[src/rtl/imem_loader_pkg.sv]
// Shared definitions for the boot-time instruction-memory loader.
package imem_loader_pkg;

    localparam int LEN_W  = 16;
    localparam int CSUM_W = 8;

    typedef enum logic [2:0] {
        S_LEN_LO,
        S_LEN_HI,
        S_DATA,
        S_CSUM,
        S_DONE,
        S_ERR
    } state_t;

    // States in which the loader takes bytes from the host stream.
    function automatic logic accepts_bytes(input state_t s);
        return (s == S_LEN_LO) || (s == S_LEN_HI) || (s == S_DATA) || (s == S_CSUM);
    endfunction

endpackage

[src/rtl/imem_loader_if.sv]
// Byte-stream input and instruction-memory write bus of the loader.
interface imem_loader_if #(
    parameter int ADDR_W = 8
) ();
    logic [7:0]        byte_data;
    logic              byte_valid;
    logic              byte_ready;
    logic              imem_we;
    logic [ADDR_W-1:0] imem_addr;
    logic [31:0]       imem_wdata;

    // Host / testbench side: drives the stream, observes the memory bus.
    modport master (
        output byte_data, byte_valid,
        input  byte_ready, imem_we, imem_addr, imem_wdata
    );

    // Loader side.
    modport slave (
        input  byte_data, byte_valid,
        output byte_ready, imem_we, imem_addr, imem_wdata
    );
endinterface

[src/rtl/imem_loader_byte_packer.sv]
// Packs four stream bytes, least significant first, into a 32-bit word.
// word_o is valid in the cycle word_done_o is high (the 4th byte is the
// live input byte, so the word can be captured without an extra cycle).
module byte_packer (
    input  logic        clk,
    input  logic        rst,
    input  logic        clear_i,
    input  logic        shift_i,
    input  logic [7:0]  byte_i,
    output logic [31:0] word_o,
    output logic        word_done_o
);
    logic [23:0] data_q;
    logic [1:0]  cnt_q;

    assign word_o      = {byte_i, data_q};
    assign word_done_o = shift_i && (cnt_q == 2'd3);

    // Shift register of the first three bytes and the byte-in-word count.
    always_ff @(posedge clk or posedge rst) begin
        if (rst) begin
            data_q <= '0;
            cnt_q  <= '0;
        end else if (clear_i) begin
            data_q <= '0;
            cnt_q  <= '0;
        end else if (shift_i) begin
            data_q <= {byte_i, data_q[23:8]};
            cnt_q  <= cnt_q + 2'd1;
        end
    end
endmodule

[src/rtl/imem_loader.sv]
// Receives a framed image (length, data words, checksum), writes it to
// instruction memory and releases the core once the image is verified.
module imem_loader
    import imem_loader_pkg::*;
#(
    parameter int ADDR_W = 8
) (
    input  logic          clk,
    input  logic          rst,
    imem_loader_if.slave  bus,
    output logic          core_rst,
    output logic          done,
    output logic          error
);
    // Largest legal word count; one bit wider so 2^LEN_W-1 compares correctly.
    localparam logic [LEN_W:0] CAPACITY = (LEN_W + 1)'(1) << ADDR_W;

    state_t              state_q, state_d;
    logic [LEN_W-1:0]    n_q, n_d;
    logic [CSUM_W-1:0]   sum_q, sum_d;
    logic [ADDR_W-1:0]   wc_q, wc_d;
    logic                we_q, we_d;
    logic [ADDR_W-1:0]   addr_q, addr_d;
    logic [31:0]         wdata_q, wdata_d;
    logic                ready_q;

    logic                transfer;
    logic                pack_clear, pack_shift;
    logic [31:0]         pack_word;
    logic                pack_done;
    logic [LEN_W-1:0]    len_full;
    logic                last_word;

    assign transfer  = bus.byte_valid && ready_q;
    // Compare against N-1 rather than counting to N so the counter never wraps.
    assign last_word = (LEN_W'(wc_q) == (n_q - LEN_W'(1)));

    byte_packer u_packer (
        .clk         (clk),
        .rst         (rst),
        .clear_i     (pack_clear),
        .shift_i     (pack_shift),
        .byte_i      (bus.byte_data),
        .word_o      (pack_word),
        .word_done_o (pack_done)
    );

    // Frame sequencing, checksum accumulation and write generation.
    always_comb begin
        state_d    = state_q;
        n_d        = n_q;
        sum_d      = sum_q;
        wc_d       = wc_q;
        we_d       = 1'b0;
        addr_d     = addr_q;
        wdata_d    = wdata_q;
        pack_clear = 1'b0;
        pack_shift = 1'b0;
        len_full   = {bus.byte_data, n_q[7:0]};
        case (state_q)
            S_LEN_LO: begin
                if (transfer) begin
                    n_d[7:0] = bus.byte_data;
                    state_d  = S_LEN_HI;
                end
            end
            S_LEN_HI: begin
                if (transfer) begin
                    n_d[LEN_W-1:8] = bus.byte_data;
                    pack_clear     = 1'b1;
                    sum_d          = '0;
                    wc_d           = '0;
                    if ({1'b0, len_full} > CAPACITY) begin
                        state_d = S_ERR;
                    end else if (len_full == '0) begin
                        state_d = S_CSUM;
                    end else begin
                        state_d = S_DATA;
                    end
                end
            end
            S_DATA: begin
                if (transfer) begin
                    pack_shift = 1'b1;
                    sum_d      = sum_q + bus.byte_data;
                    if (pack_done) begin
                        we_d    = 1'b1;
                        addr_d  = wc_q;
                        wdata_d = pack_word;
                        if (last_word) begin
                            state_d = S_CSUM;
                        end else begin
                            wc_d = wc_q + ADDR_W'(1);
                        end
                    end
                end
            end
            S_CSUM: begin
                if (transfer) begin
                    state_d = (bus.byte_data == sum_q) ? S_DONE : S_ERR;
                end
            end
            default: ;
        endcase
    end

    // State, counters and registered outputs; ready follows the next state so
    // it is low during reset and rises on the first clock after release.
    always_ff @(posedge clk or posedge rst) begin
        if (rst) begin
            state_q <= S_LEN_LO;
            n_q     <= '0;
            sum_q   <= '0;
            wc_q    <= '0;
            we_q    <= 1'b0;
            addr_q  <= '0;
            wdata_q <= '0;
            ready_q <= 1'b0;
        end else begin
            state_q <= state_d;
            n_q     <= n_d;
            sum_q   <= sum_d;
            wc_q    <= wc_d;
            we_q    <= we_d;
            addr_q  <= addr_d;
            wdata_q <= wdata_d;
            ready_q <= accepts_bytes(state_d);
        end
    end

    assign bus.byte_ready = ready_q;
    assign bus.imem_we    = we_q;
    assign bus.imem_addr  = addr_q;
    assign bus.imem_wdata = wdata_q;
    assign done           = (state_q == S_DONE);
    assign error          = (state_q == S_ERR);
    assign core_rst       = (state_q != S_DONE);
endmodule

[src/flat_wrapper.sv]
// flat-port wrapper written by rule: the top's interface ports become plain ports
module imem_loader_flat import imem_loader_pkg::*;
#(
    parameter int ADDR_W = 8
)
  (clk, rst, core_rst, done, error, bus_byte_data, bus_byte_valid, bus_byte_ready, bus_imem_we, bus_imem_addr, bus_imem_wdata);
  imem_loader_if #(.ADDR_W(ADDR_W)) bus_i ();
  input  logic clk;
  input  logic rst;
  output logic core_rst;
  output logic done;
  output logic error;
  input wire logic [$bits(bus_i.byte_data)-1:0] bus_byte_data;
  input wire logic [$bits(bus_i.byte_valid)-1:0] bus_byte_valid;
  output wire logic [$bits(bus_i.byte_ready)-1:0] bus_byte_ready;
  output wire logic [$bits(bus_i.imem_we)-1:0] bus_imem_we;
  output wire logic [$bits(bus_i.imem_addr)-1:0] bus_imem_addr;
  output wire logic [$bits(bus_i.imem_wdata)-1:0] bus_imem_wdata;
  assign bus_i.byte_data = bus_byte_data;
  assign bus_i.byte_valid = bus_byte_valid;
  assign bus_byte_ready = bus_i.byte_ready;
  assign bus_imem_we = bus_i.imem_we;
  assign bus_imem_addr = bus_i.imem_addr;
  assign bus_imem_wdata = bus_i.imem_wdata;
  imem_loader #(.ADDR_W(ADDR_W)) u_core (.clk(clk), .rst(rst), .bus(bus_i), .core_rst(core_rst), .done(done), .error(error));
endmodule
[config.mk]
export PLATFORM = asap7
export DESIGN_NAME = imem_loader_flat
export DESIGN_NICKNAME = d
export VERILOG_FILES = /design/src/rtl/imem_loader_pkg.sv /design/src/rtl/imem_loader_if.sv /design/src/rtl/imem_loader_byte_packer.sv /design/src/rtl/imem_loader.sv /design/src/flat_wrapper.sv
export SDC_FILE = /design/constraint.sdc
export NUM_CORES = 1
export LEC_CHECK = 0
export BUFFER_PORTS_ARGS = -buffer_cell BUFx2_ASAP7_75t_R
export CORE_MARGIN = 1
export CORE_UTILIZATION = 60
export CORNER = BC
export DETAILED_ROUTE_END_ITERATION = 7
export MAX_ROUTING_LAYER = M5
export PLACE_DENSITY_LB_ADDON = 0.15
export SLEW_MARGIN = 5
export SYNTH_ARGS = -nofsm -noshare
export SYNTH_HDL_FRONTEND = slang
export SYNTH_SLANG_ARGS = --single-unit
[constraint.sdc]
# times in ps, capacitances in fF
create_clock -name clk -period 560 [get_ports clk]
set_clock_uncertainty 20 [all_clocks]
set_input_delay 28 -clock clk [delete_from_list [all_inputs] [get_ports clk]]
set_output_delay 28 -clock clk [all_outputs]
set_load 2 [all_outputs]
[asap7_excerpts/config.mk]
# From asap7/config.mk (excerpt)
# A value set with ?= is a default, which the design's own settings replace.
export DONT_USE_CELLS          = *x1p*_ASAP7* *xp*_ASAP7*
export DONT_USE_CELLS          += SDF* ICG*
export IO_PLACER_H             ?= M4
export IO_PLACER_V             ?= M5
export MIN_ROUTING_LAYER       ?= M2
export MIN_CLK_ROUTING_LAYER   ?= M4
export MAX_ROUTING_LAYER       ?= M7
[asap7_excerpts/tech.lef]
# From asap7/lef/asap7_tech_1x_201209.lef (excerpt)
LAYER M2
  TYPE ROUTING ;
  DIRECTION HORIZONTAL ;
  WIDTH 0.018 ;
  PITCH 0.045 0.036 ;
END M2
LAYER M3
  TYPE ROUTING ;
  DIRECTION VERTICAL ;
  PITCH 0.036 ;
  WIDTH 0.018 ;
END M3
LAYER M4
  TYPE ROUTING ;
  DIRECTION HORIZONTAL ;
  PITCH 0.048 ;
  WIDTH 0.024 ;
END M4
LAYER M5
  TYPE ROUTING ;
  DIRECTION VERTICAL ;
  PITCH 0.048 ;
  WIDTH 0.024 ;
END M5
LAYER M6
  TYPE ROUTING ;
  DIRECTION HORIZONTAL ;
  PITCH 0.064 ;
  WIDTH 0.032 ;
END M6
LAYER M7
  TYPE ROUTING ;
  DIRECTION VERTICAL ;
  PITCH 0.064 ;
  WIDTH 0.032 ;
  TYPE ROUTING ;
  DIRECTION VERTICAL ;
END M7
# From asap7/lef/asap7sc7p5t_28_R_1x_220121a.lef (excerpt)
SITE asap7sc7p5t
  CLASS CORE ;
  SIZE 0.054 BY 0.270 ;
END asap7sc7p5t
[asap7_excerpts/setRC.tcl]
# From asap7/setRC.tcl (excerpt)
# Resistance in kohm and capacitance in fF, per um of wire. Final timing uses extracted values instead.
set_layer_rc -layer M2 -resistance 4.62311E-02 -capacitance 1.84542E-01
set_layer_rc -layer M3 -resistance 3.63251E-02 -capacitance 1.53955E-01
set_layer_rc -layer M4 -resistance 2.03083E-02 -capacitance 1.89434E-01
set_layer_rc -layer M5 -resistance 1.93005E-02 -capacitance 1.71593E-01
set_layer_rc -layer M6 -resistance 1.18619E-02 -capacitance 1.76146E-01
set_layer_rc -layer M7 -resistance 1.25311E-02 -capacitance 1.47030E-01
set_wire_rc -signal -resistance 3.23151E-02 -capacitance 1.73323E-01
set_wire_rc -clock -resistance 5.13971E-02 -capacitance 1.44549E-01
[asap7_excerpts/cells.lib]
/* An excerpt, not the whole library; the values are those that the flow read. Cells: for some kinds
   of gate, the type with the most total area after synthesis (run 1). It also covers part of the
   worst setup path after synthesis (run 1). Delay tables are given for some arcs of that path. The
   other tables are samples, cut to their first index points. Units and nominal conditions, the same
   in each file, are given once. Other cells, attributes and tables are omitted. */
/* asap7/lib/NLDM/asap7sc7p5t_INVBUF_RVT_FF_nldm_220122.lib.gz */
library (asap7sc7p5t_INVBUF_RVT_FF_nldm_211120) {
  delay_model : table_lookup;
  capacitive_load_unit (1,ff);
  leakage_power_unit : "1pW";
  time_unit : "1ps";
  voltage_unit : "1V";
  input_threshold_pct_fall : 50;
  input_threshold_pct_rise : 50;
  nom_temperature : 0;
  nom_voltage : 0.77;
  output_threshold_pct_fall : 50;
  output_threshold_pct_rise : 50;
  slew_lower_threshold_pct_fall : 10;
  slew_lower_threshold_pct_rise : 10;
  slew_upper_threshold_pct_fall : 90;
  slew_upper_threshold_pct_rise : 90;
  operating_conditions (PVT_0P77V_0C) {
    process : 1;
    temperature : 0;
    voltage : 0.77;
  }
  lu_table_template (delay_template_7x7_x1) {
    variable_1 : input_net_transition;
    variable_2 : total_output_net_capacitance;
  }
  cell (BUFx2_ASAP7_75t_R) {
    area : 0.0729;
    leakage_power () {
      value : 86.9786;
    }
    pin (Y) {
      direction : output;
      function : "A";
    }
    pin (A) {
      direction : input;
      capacitance : 0.577042;
      rise_capacitance : 0.577042;
      fall_capacitance : 0.576706;
    }
  }
  cell (INVx1_ASAP7_75t_R) {
    area : 0.04374;
    leakage_power () {
      value : 32.6162;
    }
    pin (Y) {
      direction : output;
      function : "!A";
      timing () {
        related_pin : "A";
        timing_sense : negative_unate;
        timing_type : combinational;
        cell_rise (delay_template_7x7_x1) {
          index_1 ("5, 10, 20, 40, 80, 160, 320");
          index_2 ("0.72, 1.44, 2.88, 5.76, 11.52, 23.04, 46.08");
          values ( \
            "5.14806, 7.10554, 10.9386, 18.4988, 33.611, 63.8098, 124.057", \
            "6.61307, 8.77241, 12.5882, 20.1878, 35.2695, 65.3812, 125.717", \
            "8.68634, 11.5546, 16.0743, 23.6779, 38.7117, 68.7532, 129.057", \
            "11.5826, 15.3862, 21.4407, 30.6086, 45.8807, 76.0423, 136.01", \
            "15.5679, 20.7902, 28.861, 41.2033, 59.6935, 89.9615, 149.886", \
            "21.3729, 28.3053, 39.0587, 55.8996, 80.5968, 117.616, 178.899", \
            "30.1036, 39.2435, 53.6985, 75.924, 109.691, 159.007, 233.942" \
          );
        }
      }
    }
    pin (A) {
      direction : input;
      capacitance : 0.683716;
      rise_capacitance : 0.683678;
      fall_capacitance : 0.683716;
    }
  }
}
/* asap7/lib/NLDM/asap7sc7p5t_OA_RVT_FF_nldm_211120.lib.gz */
library (asap7sc7p5t_OA_RVT_FF_nldm_211120) {
  cell (OA21x2_ASAP7_75t_R) {
    area : 0.10206;
    leakage_power () {
      value : 118.393;
    }
    pin (Y) {
      direction : output;
      function : "(A1 * B) + (A2 * B)";
    }
    pin (A1) {
      direction : input;
      capacitance : 0.618357;
      rise_capacitance : 0.61012;
      fall_capacitance : 0.618357;
    }
    pin (A2) {
      direction : input;
      capacitance : 0.64849;
      rise_capacitance : 0.64849;
      fall_capacitance : 0.648421;
    }
    pin (B) {
      direction : input;
      capacitance : 0.636321;
      rise_capacitance : 0.636321;
      fall_capacitance : 0.629252;
    }
  }
}
/* asap7/lib/NLDM/asap7sc7p5t_SIMPLE_RVT_FF_nldm_211120.lib.gz */
library (asap7sc7p5t_SIMPLE_RVT_FF_nldm_250407) {
  cell (NAND2x1_ASAP7_75t_R) {
    area : 0.08748;
    cell_leakage_power : 73.0228;
    leakage_power () {
      value : 73.0228;
    }
    pin (Y) {
      direction : output;
      function : "(!A) + (!B)";
    }
    pin (A) {
      direction : input;
      capacitance : 1.07898;
      rise_capacitance : 1.07898;
      fall_capacitance : 1.04531;
    }
    pin (B) {
      direction : input;
      capacitance : 1.08055;
      rise_capacitance : 1.07894;
      fall_capacitance : 1.08055;
    }
  }
}
/* asap7/lib/NLDM/asap7sc7p5t_SEQ_RVT_FF_nldm_220123.lib */
library (asap7sc7p5t_SEQ_RVT_FF_nldm_220123) {
  lu_table_template (delay_template_7x7) {
    variable_1 : input_net_transition;
    variable_2 : total_output_net_capacitance;
  }
  power_lut_template (passive_power_template_7x1) {
    variable_1 : input_transition_time;
  }
  cell (DFFASRHQNx1_ASAP7_75t_R) {
    area : 0.37908;
    leakage_power () {
      value : 190.671;
    }
    pin (QN) {
      direction : output;
      function : "IQN";
      timing () {
        related_pin : "CLK";
        timing_sense : non_unate;
        timing_type : rising_edge;
        cell_rise (delay_template_7x7) {
          index_1 ("5, 10, 20, 40, 80, 160, 320");
          index_2 ("0.72, 1.44, 2.88, 5.76, 11.52, 23.04, 46.08");
          values ( \
            "36.9439, 40.4758, 46.3054, 55.9834, 72.4464, 103.23, 163.707", \
            "38.459, 42.001, 47.8334, 57.5094, 74.0094, 104.727, 165.441", \
            "41.1668, 44.7092, 50.5411, 60.2201, 76.7139, 107.432, 168.159", \
            "45.1073, 48.6359, 54.4694, 64.1477, 80.6348, 111.372, 172.001", \
            "50.24, 53.786, 59.6159, 69.2883, 85.7843, 116.456, 177.253", \
            "56.9003, 60.432, 66.263, 75.9417, 92.3965, 123.158, 183.723", \
            "64.9872, 68.507, 74.3301, 83.9773, 100.474, 131.281, 191.669" \
          );
        }
      }
    }
    pin (CLK) {
      direction : input;
      capacitance : 0.503152;
      rise_capacitance : 0.503152;
      fall_capacitance : 0.502958;
      internal_power () {
        when : "(!D * !RESETN * !SETN * !QN)";
        rise_power (passive_power_template_7x1) {
          index_1 ("5, 10, 20");
          values ( \
            "0.3345, 0.32966, 0.324972" \
          );
        }
      }
    }
    pin (D) {
      direction : input;
      capacitance : 0.623429;
      rise_capacitance : 0.623429;
      fall_capacitance : 0.620511;
    }
    pin (RESETN) {
      direction : input;
      capacitance : 0.802909;
      rise_capacitance : 0.802909;
      fall_capacitance : 0.800303;
    }
    pin (SETN) {
      direction : input;
      capacitance : 1.16446;
      rise_capacitance : 1.16211;
      fall_capacitance : 1.16446;
    }
    ff (IQN,IQNN) {
      clear : "!SETN";
      clocked_on : "CLK";
      next_state : "!D";
      preset : "!RESETN";
    }
  }
}
Cells and area after synthesis (run 1), for the excerpt's cell types
{"cell": "DFFASRHQNx1", "n": 103, "area_um2": 39.045}
{"cell": "OA21x2", "n": 60, "area_um2": 6.124}
{"cell": "NAND2x1", "n": 57, "area_um2": 4.986}
{"cell": "INVx1", "n": 79, "area_um2": 3.455}
{"cell": "BUFx2", "n": 23, "area_um2": 1.677}
{"cell": "types not in the excerpt (32)", "n": 171, "area_um2": 21.068}
{"cell": "all cells", "n": 493, "area_um2": 76.355}

Cell delays on the worst setup path before layout (run 1)
Ideal clock, no wire load.
{"block": "synth_launch", "kind": "register to register", "launch_clk_at_ps": 0.0}
{"cell": "DFFASRHQNx1", "arc": "CLK->QN", "edge_in_out": "rise->rise", "input_slew_ps": 0.0, "fanout": 3, "output_load_fF": 2.31, "arc_delay_ps": 42.5, "t_out_ps": 42.5}
{"cell": "INVx1", "arc": "A->Y", "edge_in_out": "rise->fall", "input_slew_ps": 23.9, "fanout": 2, "output_load_fF": 1.69, "arc_delay_ps": 11.5, "t_out_ps": 54.0}
{"cell": "NAND2x1", "arc": "B->Y", "edge_in_out": "fall->rise", "input_slew_ps": 14.0, "fanout": 1, "output_load_fF": 1.65, "arc_delay_ps": 11.7, "t_out_ps": 65.7}
{"cell": "FAx1", "arc": "CI->CON", "edge_in_out": "rise->fall", "input_slew_ps": 14.2, "fanout": 1, "output_load_fF": 0.68, "arc_delay_ps": 13.5, "t_out_ps": 79.2}
{"cell": "INVx1", "arc": "A->Y", "edge_in_out": "fall->rise", "input_slew_ps": 22.8, "fanout": 1, "output_load_fF": 1.65, "arc_delay_ps": 12.8, "t_out_ps": 91.9}
{"cell": "FAx1", "arc": "CI->CON", "edge_in_out": "rise->fall", "input_slew_ps": 15.7, "fanout": 1, "output_load_fF": 1.65, "arc_delay_ps": 18.1, "t_out_ps": 110.0}
{"cell": "FAx1", "arc": "CI->CON", "edge_in_out": "fall->rise", "input_slew_ps": 29.9, "fanout": 1, "output_load_fF": 0.68, "arc_delay_ps": 20.3, "t_out_ps": 130.3}
{"cell": "INVx1", "arc": "A->Y", "edge_in_out": "rise->fall", "input_slew_ps": 29.5, "fanout": 1, "output_load_fF": 1.65, "arc_delay_ps": 12.2, "t_out_ps": 142.5}
{"cell": "FAx1", "arc": "CI->CON", "edge_in_out": "fall->rise", "input_slew_ps": 15.0, "fanout": 1, "output_load_fF": 0.68, "arc_delay_ps": 16.2, "t_out_ps": 158.8}
{"cell": "INVx1", "arc": "A->Y", "edge_in_out": "rise->fall", "input_slew_ps": 25.8, "fanout": 2, "output_load_fF": 2.73, "arc_delay_ps": 15.1, "t_out_ps": 173.9}
{"cell": "MAJx2", "arc": "C->Y", "edge_in_out": "fall->fall", "input_slew_ps": 18.9, "fanout": 1, "output_load_fF": 1.08, "arc_delay_ps": 22.4, "t_out_ps": 196.3}
{"cell": "MAJx2", "arc": "C->Y", "edge_in_out": "fall->fall", "input_slew_ps": 7.9, "fanout": 1, "output_load_fF": 1.08, "arc_delay_ps": 19.6, "t_out_ps": 215.9}
{"cell": "XOR2x2", "arc": "B->Y", "edge_in_out": "fall->rise", "input_slew_ps": 8.0, "fanout": 2, "output_load_fF": 1.72, "arc_delay_ps": 25.2, "t_out_ps": 241.1}
{"cell": "AND3x1", "arc": "C->Y", "edge_in_out": "rise->rise", "input_slew_ps": 9.8, "fanout": 1, "output_load_fF": 0.63, "arc_delay_ps": 17.4, "t_out_ps": 258.6}
{"cell": "AO21x1", "arc": "B->Y", "edge_in_out": "rise->rise", "input_slew_ps": 8.9, "fanout": 1, "output_load_fF": 0.62, "arc_delay_ps": 11.2, "t_out_ps": 269.8}
{"block": "synth_path_end", "arrival_ps": 269.8, "required_ps": 525.3, "path_slack_ps": 255.5}

==> metrics, run 1 <==
cell with the most instances after synthesis DFFASRHQNx1; Final Slew Violations 0; final clock period utilization by the worst path 65.15%; count of input and output buffers 55; slowest cell delay on critical path 83 ps; detailed-placement wirelength estimate 958.1 um; Vias 5,001; power per cell area 5404 mW/mm^2; Cell variety after synth 37; reg-to-reg startpoint u_core.state_q[2]$_DFF_PP0_; synthesized area 76.36 um^2; Wirelength per Cell 1.876 um; required time worst endpoint 586 ps; Tightest Pin Transition 187.1 ps; maxcap violations 0; CTS Buf Count 9; status complete, no violations; TritonRoute pass-1 iters 4; Clock Sinks 103; total chip power 476.6 uW; Vert. Die Dim 13.28 um; Seq cells post-synth 103; CP bufs+invs 2; Reg clk slew, reported paths 22 ps; Async SR Flop Fraction 100.0%; CP cell instances INVx1 > OR5x1 > NAND2x1 > BUFx3 > OAI22x1 > AO21x1; Die Area 176.4 um^2; core box area 124.3 um^2; DRT M2 WL 497 um; row count 41; CTS Buffer Depth 2; fraction of layout cells with a size suffix above 1 30.20%; sequential cell area fraction in the yosys report 51.14%; post-cts sizing count 0; Fillers 640; top post-synthesis cells by area DFFASRHQNx1 51%, OA21x2 8.0%, NAND2x1 6.5%; R2R Path End u_core.wc_q[2]$_DFFE_PP0P_; RSZ-0062 raised after global routing no; largest net degree at the start of global routing 68; # placed instances 703; Die X 13.28 um; Yosys warning total 1; Top FF cell, synth DFFASRHQNx1; total gr overflow 0; vias in the first global route 4,549; synth-to-layout area growth 15.49%; final hold vios 0; Synth top area share 51.14%; total track usage 13.03%; Yosys top cell by area DFFASRHQNx1; M4 Routed Length 166 um; fmax 2.741 GHz; reg-to-reg slack, setup 195 ps; Pleak 0.04200 uW; syn avg cell area 0.1549 um^2; Final Non-Filler Cells 741; WL M3 690 um; Diodes inserted 0; Slew HR 41.55%; Setup TNS Final 0 ps; Ports 56; CP Class reg -> reg; Top Family by Delay on Critical Path simple AND/OR/NAND/NOR gates; drt initial violations 179; GP Congestion 0.6015; H-tree depth 3; Reg2Reg Depth 6; Max IR drop VDD 3740 uV; Clk Latency, worst-skew pair 50 ps; DRC viols 0; slowest CP cell NAND2x1; clock root cell BUFx4; TritonCTS clock tree done; post-synthesis cell count 493; critical path arrival 391 ps; Final nets 670; Total Routed Length 1390 um; final setup fails 0; first-pass GRT wire length 2257 um; Final min period 364.9 ps; critical path peak fanout 20; CP Launch Type flop; Hold Path Class in -> async; Initial Utilization 61.41%; final core occ 70.92%; Post-DRT Antenna Nets 0; vias per std cell 6.749; crit end category flop; synth cell count leaders 103 x DFFASRHQNx1, 79 x INVx1, 60 x OA21x2
[metrics by stage]
step	setup slack (ps)	instance area, um^2	hold WS, ps
3_3_place_gp	213.0	84.67	20.30
6_report	195.1	88.18	0.6821
3_5_place_dp	207.1	84.67	20.39
4_1_cts	202.4	88.11	0.3363
5_1_grt	186.0	88.18	0.2349
2_1_floorplan	255.5	80.82	11.73
[sequential cells by signal, summed over array words and instances (netlist names)]
register,cells
u_core.bus.imem_wdata,32
u_core.u_packer.data_q,24
u_core.n_q,16
u_core.bus.imem_addr,8
u_core.sum_q,8
u_core.wc_q,8
u_core.state_q,3
u_core.u_packer.cnt_q,2
u_core.bus.byte_ready,1
u_core.bus.imem_we,1
[layout by cell type, fill, tap and decap left out, drive strengths merged, types with 12 or more instances in the layout]
master / netlist / layout
OAI22: 29 / 29
DFFASRHQN: 103 / 103
XNOR2: 12 / 12
TIEHI: 1 / 103
NAND2: 57 / 57
OA21: 60 / 60
AO21: 13 / 13
BUF: 34 / 95
OR3: 14 / 14
INV: 79 / 82
[worst max path at each step]
stage / endpoint / slack, ps / cells after the start / start
3_5_place_dp: u_core.wc_q[3]$_DFFE_PP0P_ / 207 / 6 / u_core.state_q[2]$_DFF_PP0_
3_3_place_gp: u_core.bus.imem_addr[1]$_DFFE_PP0P_ / 213 / 6 / u_core.state_q[2]$_DFF_PP0_
4_1_cts: u_core.wc_q[4]$_DFFE_PP0P_ / 202 / 6 / u_core.state_q[2]$_DFF_PP0_
5_1_grt: u_core.wc_q[6]$_DFFE_PP0P_ / 186 / 6 / u_core.state_q[2]$_DFF_PP0_
2_1_floorplan: u_core.sum_q[7]$_DFFE_PP0P_ / 255 / 14 / u_core.sum_q[0]$_DFFE_PP0P_
6_report: u_core.wc_q[2]$_DFFE_PP0P_ / 195 / 6 / u_core.state_q[2]$_DFF_PP0_
[power breakdown]
part | internal (uW) | switching (uW)
logic | 31.1 | 36.4
clock network | 76.6 | 92.7
registers | 227 | 12.5
total | 335 | 142
[worst register-to-register path, stage delays in order (launching register included)]
cell and delay (ps):
DFFASRHQNx1 58, INVx1 27, OR5x1 79, NAND2x1 84, BUFx3 49, OAI22x1 26
AO21x1 18
[metal layers]
layer / share of wire (%) / global-route usage (%) / vias to the layer above
M5: 2.6 / 2.968 / 0
M4: 12 / 2.618 / 46
M2: 36 / 24.05 / 2763
M6: 0 / - / 0
M3: 50 / 19.67 / 371
M1: - / - / 1821
M7: 0 / - / -
[final cells by class]
type	count	area, um^2	share of cell area (%)
Clock buffer	13	1.633	1.852
Clock inverter	3	0.2770	0.3142
Inverter	79	3.485	3.952
Multi-Input combinational cell	276	30.79	34.92
Sequential cell	103	39.05	44.28
Tap cell	82	2.391	2.712
Tie cell	103	4.505	5.109
Timing Repair Buffer	82	6.051	6.862
[logic make-up (layout without fill, tap and decap cells)]
group | count (synthesis) | in the layout | synth area share (%)
and+or+nand+nor | 126 | 126 | 15.87
AOI/OAI and AO/OA | 123 | 123 | 18.52
buffers and inverters | 113 | 177 | 8.478
DFF | 103 | 103 | 51.14
xor gates and xnor gates | 20 | 20 | 4.258
adders and majority gates | 7 | 7 | 1.680
other | 1 | 103 | 0.05728
[what timing repair did]
| item | 4_1_cts | 5_1_grt |
|---|---|---|
| setup buffers | 0 | 0 |
| endpoints found under the hold margin | 71 | 1 |
| hold buffers | 21 | 1 |
| endpoints found under the setup margin | 0 | 0 |
Power figures use the tool's default switching activity.
==> run 2: changes to the inputs <==
--- a/config.mk
+++ b/config.mk
@@ -5,6 +5,7 @@
 export SDC_FILE = /design/constraint.sdc
 export NUM_CORES = 1
 export LEC_CHECK = 0
+export ABC_AREA = 1
 export BUFFER_PORTS_ARGS = -buffer_cell BUFx2_ASAP7_75t_R
 export CORE_MARGIN = 1
 export CORE_UTILIZATION = 60
==> constraint.sdc (replaced) <==
# times in ps, capacitances in fF
create_clock -name clk -period 360 [get_ports clk]
set_clock_uncertainty 20 [all_clocks]
set_input_delay 18 -clock clk [delete_from_list [all_inputs] [get_ports clk]]
set_output_delay 18 -clock clk [all_outputs]
set_load 2 [all_outputs]
==> run 2 against run 1 <==
  * The run now ends with hold timing unresolved
  * Worst hold slack worse by 0.89 ps
  * Synthesized cell count up 20%
  * Total power up 20%
  * Core utilization is 1.9 points higher
  * Register-to-register slack got worse by 130 ps
  * Sequential power grew 25%
  * Critical path depth grew 7
  * Count of clock-buffer cells in the layout is 2 lower
  * Flip-flop and latch count stayed put
  * Via count rose by 7.4%
  * First-iteration DRC count down 42%
  * Largest cell class unchanged
==> metrics, run 2 <==
status finished with violations (was complete, no violations); failing checks hold timing; Logic pwr share 7.2% (was 14.2%); largest net degree at the start of global routing 77 (was 68); Async SR Flop Fraction 100.0% (unchanged); M2 GRT Util 23.00% (was 24.05%); TritonCTS clock tree done (unchanged); Clock power frac 40.2% (was 35.5%); Final nets 798 (was 670); R2R Path End u_core.sum_q[7]$_DFFE_PP0P_ (was u_core.wc_q[2]$_DFFE_PP0P_); synth cell count leaders 128 x INVx1, 103 x DFFASRHQNx1, 83 x NOR2x1 (was 103 x DFFASRHQNx1, 79 x INVx1, 60 x OA21x2); Ports 56 (unchanged); clock root cell BUFx4 (unchanged); critical path arrival 315 ps (was 391 ps); Tightest Pin Transition 151.8 ps (was 187.1 ps); cell with the most instances after synthesis INVx1 (was DFFASRHQNx1); CP Launch Type flop (unchanged); reg-to-reg startpoint u_core.sum_q[0]$_DFFE_PP0P_ (was u_core.state_q[2]$_DFF_PP0_); detailed-placement wirelength estimate 1017 um (was 958.1 um); Final Slew Violations 0 (unchanged); row count 42 (was 41); Placed Area 90.75 um^2 (was 84.67 um^2); syn avg cell area 0.1364 um^2 (was 0.1549 um^2); CTS Buf Count 9 (unchanged); total track usage 13.19% (was 13.03%); Cell variety after synth 33 (was 37); setup bufs post-CTS 0 (unchanged); Fillers 708 (was 640); first-pass GRT wire length 2377 um (was 2257 um); Hold Slack -0.2038 ps (was 0.6821 ps); sw power 180.0 uW (was 141.7 uW); final clock period utilization by the worst path 82.87% (was 65.15%); total gr overflow 0 (unchanged); pre-CTS setup slack 64.18 ps (was 207.1 ps); # placed instances 817 (was 703); Multi-input gate area 34.28 um^2 (was 30.79 um^2); Setup TNS Final 0 ps (unchanged); Slew HR 52.55% (was 41.55%); Diodes inserted 0 (unchanged); post-synthesis cell count 594 (was 493); Vias 5,372 (was 5,001); Pleak 0.05248 uW (was 0.04200 uW); Total Routed Length 1433 um (was 1390 um); Clk Latency, worst-skew pair 50 ps (about the same); H-tree depth 3 (unchanged); Die Area 185.5 um^2 (was 176.4 um^2); Max IR drop VDD 2771 uV (was 3740 uV); M4 global-route usage 2.471% (was 2.618%); Synth top area share 48.20% (was 51.14%); fraction of power consumed by sequential logic 52.6% (was 50.3%); Vert. Die Dim 13.62 um (was 13.28 um); maxcap violations 0 (unchanged); post-route setup slack 61.67 ps (was 195.1 ps); required time worst endpoint 377 ps (was 586 ps); Post-DRT Antenna Nets 0 (unchanged); sequential cell area fraction in the yosys report 48.20% (was 51.14%); vias per std cell 6.168 (was 6.749); Reg clk slew, reported paths 23 ps (was 22 ps); Die X 13.62 um (was 13.28 um); synth-to-layout area growth 17.87% (was 15.49%); most frequent cells in the layout 127 x INVx1, 103 x DFFASRHQNx1, 103 x TIEHIx1 (was 103 x DFFASRHQNx1, 103 x TIEHIx1, 78 x BUFx2); CP Class reg -> reg (unchanged); Hold Path Class in -> async (unchanged); GP Congestion 0.5842 (was 0.6015); top post-synthesis cells by area DFFASRHQNx1 48%, NOR2x1 9.0%, INVx1 6.9% (was DFFASRHQNx1 51%, OA21x2 8.0%, NAND2x1 6.5%); vias in the first global route 5,026 (was 4,549); grt M3 use 21.59% (was 19.67%); max reg flops 32 (unchanged); Clock Sinks 103 (unchanged); Sw Ratio 31.58% (was 29.73%); fmax 3.352 GHz (was 2.741 GHz); crit end category flop (unchanged); GR peak layer M2 (unchanged); critical path peak fanout 2 (was 20); final setup fails 0 (unchanged); synthesized area 81.01 um^2 (was 76.36 um^2); Final min period 298.3 ps (was 364.9 ps); Int Pwr 390.0 uW (was 334.8 uW); RSZ-0062 raised after global routing no (unchanged); FF+latch area 39.05 um^2 (unchanged); Final Non-Filler Cells 871 (was 741); Yosys warning total 1 (unchanged); Wirelength per Cell 1.645 um (was 1.876 um); count of input and output buffers 55 (unchanged); Seq cells post-synth 103 (unchanged); DRC viols 0 (unchanged); fin area 95.48 um^2 (was 88.18 um^2); core box area 131.0 um^2 (was 124.3 um^2); power per cell area 5970 mW/mm^2 (was 5404 mW/mm^2); Reg2Reg Depth 13 (was 6); TritonRoute pass-1 iters 4 (unchanged); fraction of layout cells with a size suffix above 1 20.71% (was 30.20%); CTS Buffer Depth 2 (unchanged); post-cts sizing count 0 (unchanged); Yosys top cell by area DFFASRHQNx1 (unchanged); final hold vios 3 (was 0); drt initial violations 103 (was 179); Top FF cell, synth DFFASRHQNx1 (unchanged); most common cell after layout, fill and taps aside INVx1; reg-to-reg slack, setup 62 ps (was 195 ps); Initial Utilization 61.82% (was 61.41%)
==> run 2: cell types whose count changed in the layout (fill, tap and decap cells not counted), sizes merged, moves of 11 or more <==
| cell | previous run | this run |
|---|---|---|
| NOR2 | 10 | 84 |
| OA21 | 60 | 5 |
| INV | 82 | 133 |
| AO21 | 13 | 60 |
| OAI22 | 29 | 0 |
| AO32 | 0 | 24 |
| BUF | 95 | 111 |
| OR3 | 14 | 1 |
| AND3 | 11 | 23 |
| OR4 | 11 | 0 |
| XOR2 | 8 | 19 |
==> run 2: kinds of logic after synthesis <==
kind of cell | share of synthesized area (%)
flops | 48.20
fa+ha+maj | 1.584
xor+xnor | 4.590
buf+inv | 9.449
simple gates | 21.89
compound gates | 14.24
other cells | 0.05400
==> run 2: worst max path at each step <==
stage | depth (start not counted) | from | end
floorplan | 13 | u_core.sum_q[0]$_DFFE_PP0P_ | u_core.sum_q[7]$_DFFE_PP0P_
global placement | 13 | u_core.sum_q[0]$_DFFE_PP0P_ | u_core.sum_q[7]$_DFFE_PP0P_
detailed placement | 13 | u_core.sum_q[0]$_DFFE_PP0P_ | u_core.sum_q[7]$_DFFE_PP0P_
CTS | 13 | u_core.sum_q[0]$_DFFE_PP0P_ | u_core.sum_q[7]$_DFFE_PP0P_
global route | 13 | u_core.sum_q[0]$_DFFE_PP0P_ | u_core.sum_q[7]$_DFFE_PP0P_
finish | 13 | u_core.sum_q[0]$_DFFE_PP0P_ | u_core.sum_q[7]$_DFFE_PP0P_
==> run 2: layout make-up <==
type	instances	area share [%]
clock inverters	5	0.9467
clock buffers	11	1.115
well taps	84	2.565
flip-flops and latches	103	40.89
tie cells	103	4.718
multi-input cells	335	35.90
inverters	130	6.001
repair buffers	100	7.864
==> run 2: worst max-delay path: stages (launching register included) <==
cell,delay (ps)
DFFASRHQNx1,47
INVx1,12
NAND2x1,12
FAx1,14
INVx1,13
FAx1,20
FAx1,21
INVx1,12
FAx1,17
INVx1,16
MAJx2,22
MAJx2,19
XNOR2x2,20
AO22x1,16
==> run 2: power groups by stage <==
stage                     clock (uW)  combinational, uW  sequential (uW)
after floorplan                    0               24.0              312
after global placement             0               32.8              310
after detailed placement           0               33.0              310
after CTS                        231               40.1              300
after global routing             244               43.6              300
final                            229               40.9              300
==> run 2: timing repair <==
action                                  CTS  global route
endpoints found under the setup margin    0             0
endpoints found under the hold margin    67             9
hold buffers                             37             1
==> run 2: per-layer routing <==
| layer | share of wire [%] | wire [um] | vias to the layer above |
|---|---|---|---|
| M1 | - | - | 2098 |
| M2 | 36 | 516 | 2926 |
| M3 | 52 | 748 | 312 |
| M4 | 9.8 | 140 | 36 |
| M5 | 2.0 | 28 | 0 |
| M6 | 0 | 0 | 0 |
| M7 | 0 | 0 | - |
==> run 2: through the flow <==
step                      utilization, %  total power, uW  hold slack (ps)
after floorplan                        -            336.5           0.9169
after global placement             69.25            342.7            18.80
after detailed placement           69.25            342.9            18.66
after CTS                          72.81            571.0           0.1944
after global routing               72.86            587.4            1.615
final                              72.86            570.1          -0.2038
==> run 3: changes to the inputs <==
--- a/config.mk
+++ b/config.mk
@@ -5,7 +5,7 @@
 export SDC_FILE = /design/constraint.sdc
 export NUM_CORES = 1
 export LEC_CHECK = 0
-export ABC_AREA = 1
+export ABC_AREA = 0
 export BUFFER_PORTS_ARGS = -buffer_cell BUFx2_ASAP7_75t_R
 export CORE_MARGIN = 1
 export CORE_UTILIZATION = 60
==> constraint.sdc (replaced) <==
# times in ps, capacitances in fF
create_clock -name clk -period 300 [get_ports clk]
set_clock_uncertainty 20 [all_clocks]
set_input_delay 15 -clock clk [delete_from_list [all_inputs] [get_ports clk]]
set_output_delay 15 -clock clk [all_outputs]
set_load 2 [all_outputs]
==> run 3 against run 2 <==
  * The flow finishes with violations (setup timing)
  * Routed wire length up 0.35%
  * Count of clock-buffer cells in the layout unchanged
  * Setup slack worse by 75 ps
  * Die area down 4.9%
  * Critical path depth up 1
  * Register-to-register slack worse by 75 ps
  * Via count down 4.5%
  * Global-route usage up 0.15 points
  * Total power up 55%
  * Largest power group unchanged
  * Highest routed layer unchanged
==> metrics, run 3 (synthesis gave the netlist of run 1 again) <==
max reg flops 32 (unchanged); DRC viols 0 (unchanged); Die X 13.28 um (was 13.62 um); Ports 56 (unchanged); Wirelength per Cell 1.841 um (was 1.645 um); Vert. Die Dim 13.28 um (was 13.62 um); Fillers 631 (was 708); post-route setup slack -13.03 ps (was 61.67 ps); total track usage 13.34% (was 13.19%); RSZ-0062 raised after global routing yes (was no); total gr overflow 0 (unchanged); Final min period 313.0 ps (was 298.3 ps); CP bufs+invs 4 (unchanged); hold wc startpoint bus_byte_data[2]; first-pass GRT wire length 2326 um (was 2377 um); fmax 3.195 GHz (was 3.352 GHz); Top Family by Delay on Critical Path adder cells (unchanged); Max IR drop VDD 6877 uV (was 2771 uV); maxcap violations 0 (unchanged); vias in the first global route 4,601 (was 5,026); pre-CTS setup slack -7.015 ps (was 64.18 ps); Slew HR 67.62% (was 52.55%); most frequent cells in the layout 103 x DFFASRHQNx1, 103 x TIEHIx1, 95 x BUFx2 (was 127 x INVx1, 103 x DFFASRHQNx1, 103 x TIEHIx1); row count 41 (was 42); CP Class reg -> reg (unchanged); Clock Sinks 103 (unchanged); largest net degree at the start of global routing 30 (was 77); detailed-placement wirelength estimate 983.8 um (was 1017 um); Post-DRT Antenna Nets 0 (unchanged); crit end category flop (unchanged); Final Slew Violations 0 (unchanged); final setup fails 2 (was 0); Clk Latency, worst-skew pair 50 ps (about the same); fraction of layout cells with a size suffix above 1 34.19% (was 20.71%); vias per std cell 6.570 (was 6.168); Reg clk slew, reported paths 23 ps (about the same); final hold vios 0 (was 3); post-cts sizing count 0 (unchanged); core box area 124.3 um^2 (was 131.0 um^2); Logic pwr share 15.6% (was 7.2%); Reg2Reg Depth 14 (was 13); hold path endpoint u_core.n_q[10]$_DFFE_PP0P_; CTS Buf Count 9 (unchanged); fraction of power consumed by sequential logic 50.3% (was 52.6%); status finished with violations (unchanged); drt initial violations 194 (was 103); Initial Utilization 61.41% (was 61.82%); Hold Crit Depth 5; power per cell area 9660 mW/mm^2 (was 5970 mW/mm^2); Die Area 176.4 um^2 (was 185.5 um^2); clock root cell BUFx4 (unchanged); Diodes inserted 0 (unchanged); Pleak 0.04526 uW (was 0.05248 uW); Tightest Pin Transition 103.6 ps (was 151.8 ps); TritonCTS clock tree done (unchanged); slowest cell delay on critical path 46 ps (was 47 ps); reg-to-reg slack, setup -13 ps (was 62 ps); Final nets 710 (was 798); R2R Path End u_core.sum_q[7]$_DFFE_PP0P_ (unchanged); fin area 91.40 um^2 (was 95.48 um^2); critical path peak fanout 2 (unchanged); CTS Buffer Depth 2 (unchanged); CP Launch Type flop (unchanged); Placed Area 86.53 um^2 (was 90.75 um^2); count of input and output buffers 55 (unchanged); Sw Ratio 31.03% (was 31.58%); synth-to-layout area growth 19.71% (was 17.87%); critical path arrival 331 ps (was 315 ps); CP cell instances INVx1 > NAND2x1 > FAx1 > INVx1 > FAx1 > FAx1 > INVx1 > FAx1 > INVx1 > MAJx2 > MAJx2 > XOR2x2 > AND3x1 > AO21x1 (was INVx1 > NAND2x1 > FAx1 > INVx1 > FAx1 > FAx1 > INVx1 > FAx1 > INVx1 > MAJx2 > MAJx2 > XNOR2x2 > AO22x1); Clock power frac 34.1% (was 40.2%); sw power 274.0 uW (was 180.0 uW); Vias 5,131 (was 5,372); TritonRoute pass-1 iters 4 (unchanged); Total Routed Length 1438 um (was 1433 um); required time worst endpoint 318 ps (was 377 ps); Hold Path Class in -> reg (was in -> async); slowest CP cell DFFASRHQNx1 (unchanged); Hold Slack 3.844 ps (was -0.2038 ps); failing checks setup timing (was hold timing); Int Pwr 608.9 uW (was 390.0 uW); final clock period utilization by the worst path 104.3% (was 82.87%); final core occ 73.51% (was 72.86%); reg-to-reg startpoint u_core.sum_q[0]$_DFFE_PP0P_ (unchanged); GP Congestion 0.5911 (was 0.5842); H-tree depth 3 (unchanged)
## run 3: cell types whose count changed in the layout (fill, tap and decap cells not counted), moves of 9 or more
cell     before  now
AND3x1       22   11
BUFx3         5   25
OA21x2        5   60
XOR2x2       17    8
OR3x1         1   12
INVx1       127   77
OAI22x1       0   29
AO32x1       24    0
AO21x1       60   12
NOR2x1       83   10
## run 3: how the worst max path moves through the flow
| stage | startpoint | slack (ps) | cells after the start | to |
|---|---|---|---|---|
| finish | u_core.sum_q[0]$_DFFE_PP0P_ | -13 | 14 | u_core.sum_q[7]$_DFFE_PP0P_ |
| global route | u_core.sum_q[0]$_DFFE_PP0P_ | -22 | 14 | u_core.sum_q[7]$_DFFE_PP0P_ |
| CTS | u_core.sum_q[0]$_DFFE_PP0P_ | -10 | 14 | u_core.sum_q[7]$_DFFE_PP0P_ |
| detailed placement | u_core.sum_q[0]$_DFFE_PP0P_ | -7 | 14 | u_core.sum_q[7]$_DFFE_PP0P_ |
| global placement | u_core.sum_q[0]$_DFFE_PP0P_ | 0.1 | 14 | u_core.sum_q[7]$_DFFE_PP0P_ |
| floorplan | u_core.sum_q[0]$_DFFE_PP0P_ | -5 | 14 | u_core.sum_q[7]$_DFFE_PP0P_ |
## run 3: cell type report
type                            instances  area (um^2)  share of cell area [%]
Sequential cell                       103        39.05                   42.72
Multi-Input combinational cell        276        30.79                   33.69
Timing Repair Buffer                  122        9.404                   10.29
Tie cell                              103        4.505                   4.929
Inverter                               79        3.485                   3.812
Tap cell                               82        2.391                   2.616
Clock buffer                           11        1.327                   1.452
Clock inverter                          5       0.4520                  0.4945
## run 3: per-stage QoR
stage               std cells  total power, uW  TNS (ps)
floorplan                 595            554.0    -4.519
global placement          723            580.8         0
detailed placement        723            582.8    -9.505
CTS                       780            883.9    -11.98
global route              781            906.1    -39.05
finish                    781            883.0    -21.84
## run 3: per-layer routing
| metal | vias to the layer above | routed length (um) | track usage [%] |
|---|---|---|---|
| M1 | 1903 | - | - |
| M2 | 2848 | 539 | 25.13 |
| M3 | 344 | 730 | 20.46 |
| M4 | 36 | 140 | 2.036 |
| M5 | 0 | 28 | 2.713 |
| M6 | 0 | 0 | - |
| M7 | - | 0 | - |
## run 3: tightest hold or removal path, cell delays in order
cell	delay [ps]
BUFx2	11
BUFx2	12
BUFx2	15
BUFx2	17
OA21x2	17
## run 3: power by group through the flow
stage / logic (uW) / clock network [uW] / registers (uW)
after floorplan: 99.4 / 0 / 455
after global placement: 125 / 0 / 456
after detailed placement: 126 / 0 / 456
after CTS: 137 / 303 / 444
after global routing: 144 / 316 / 446
final: 137 / 301 / 444
## run 3: repair_timing
item	4_1_cts	5_1_grt
hold buffers	40	0
endpoints found under the hold margin	83	0
setup buffers	1	1
endpoints found under the setup margin	2	2
pin swaps	1	8
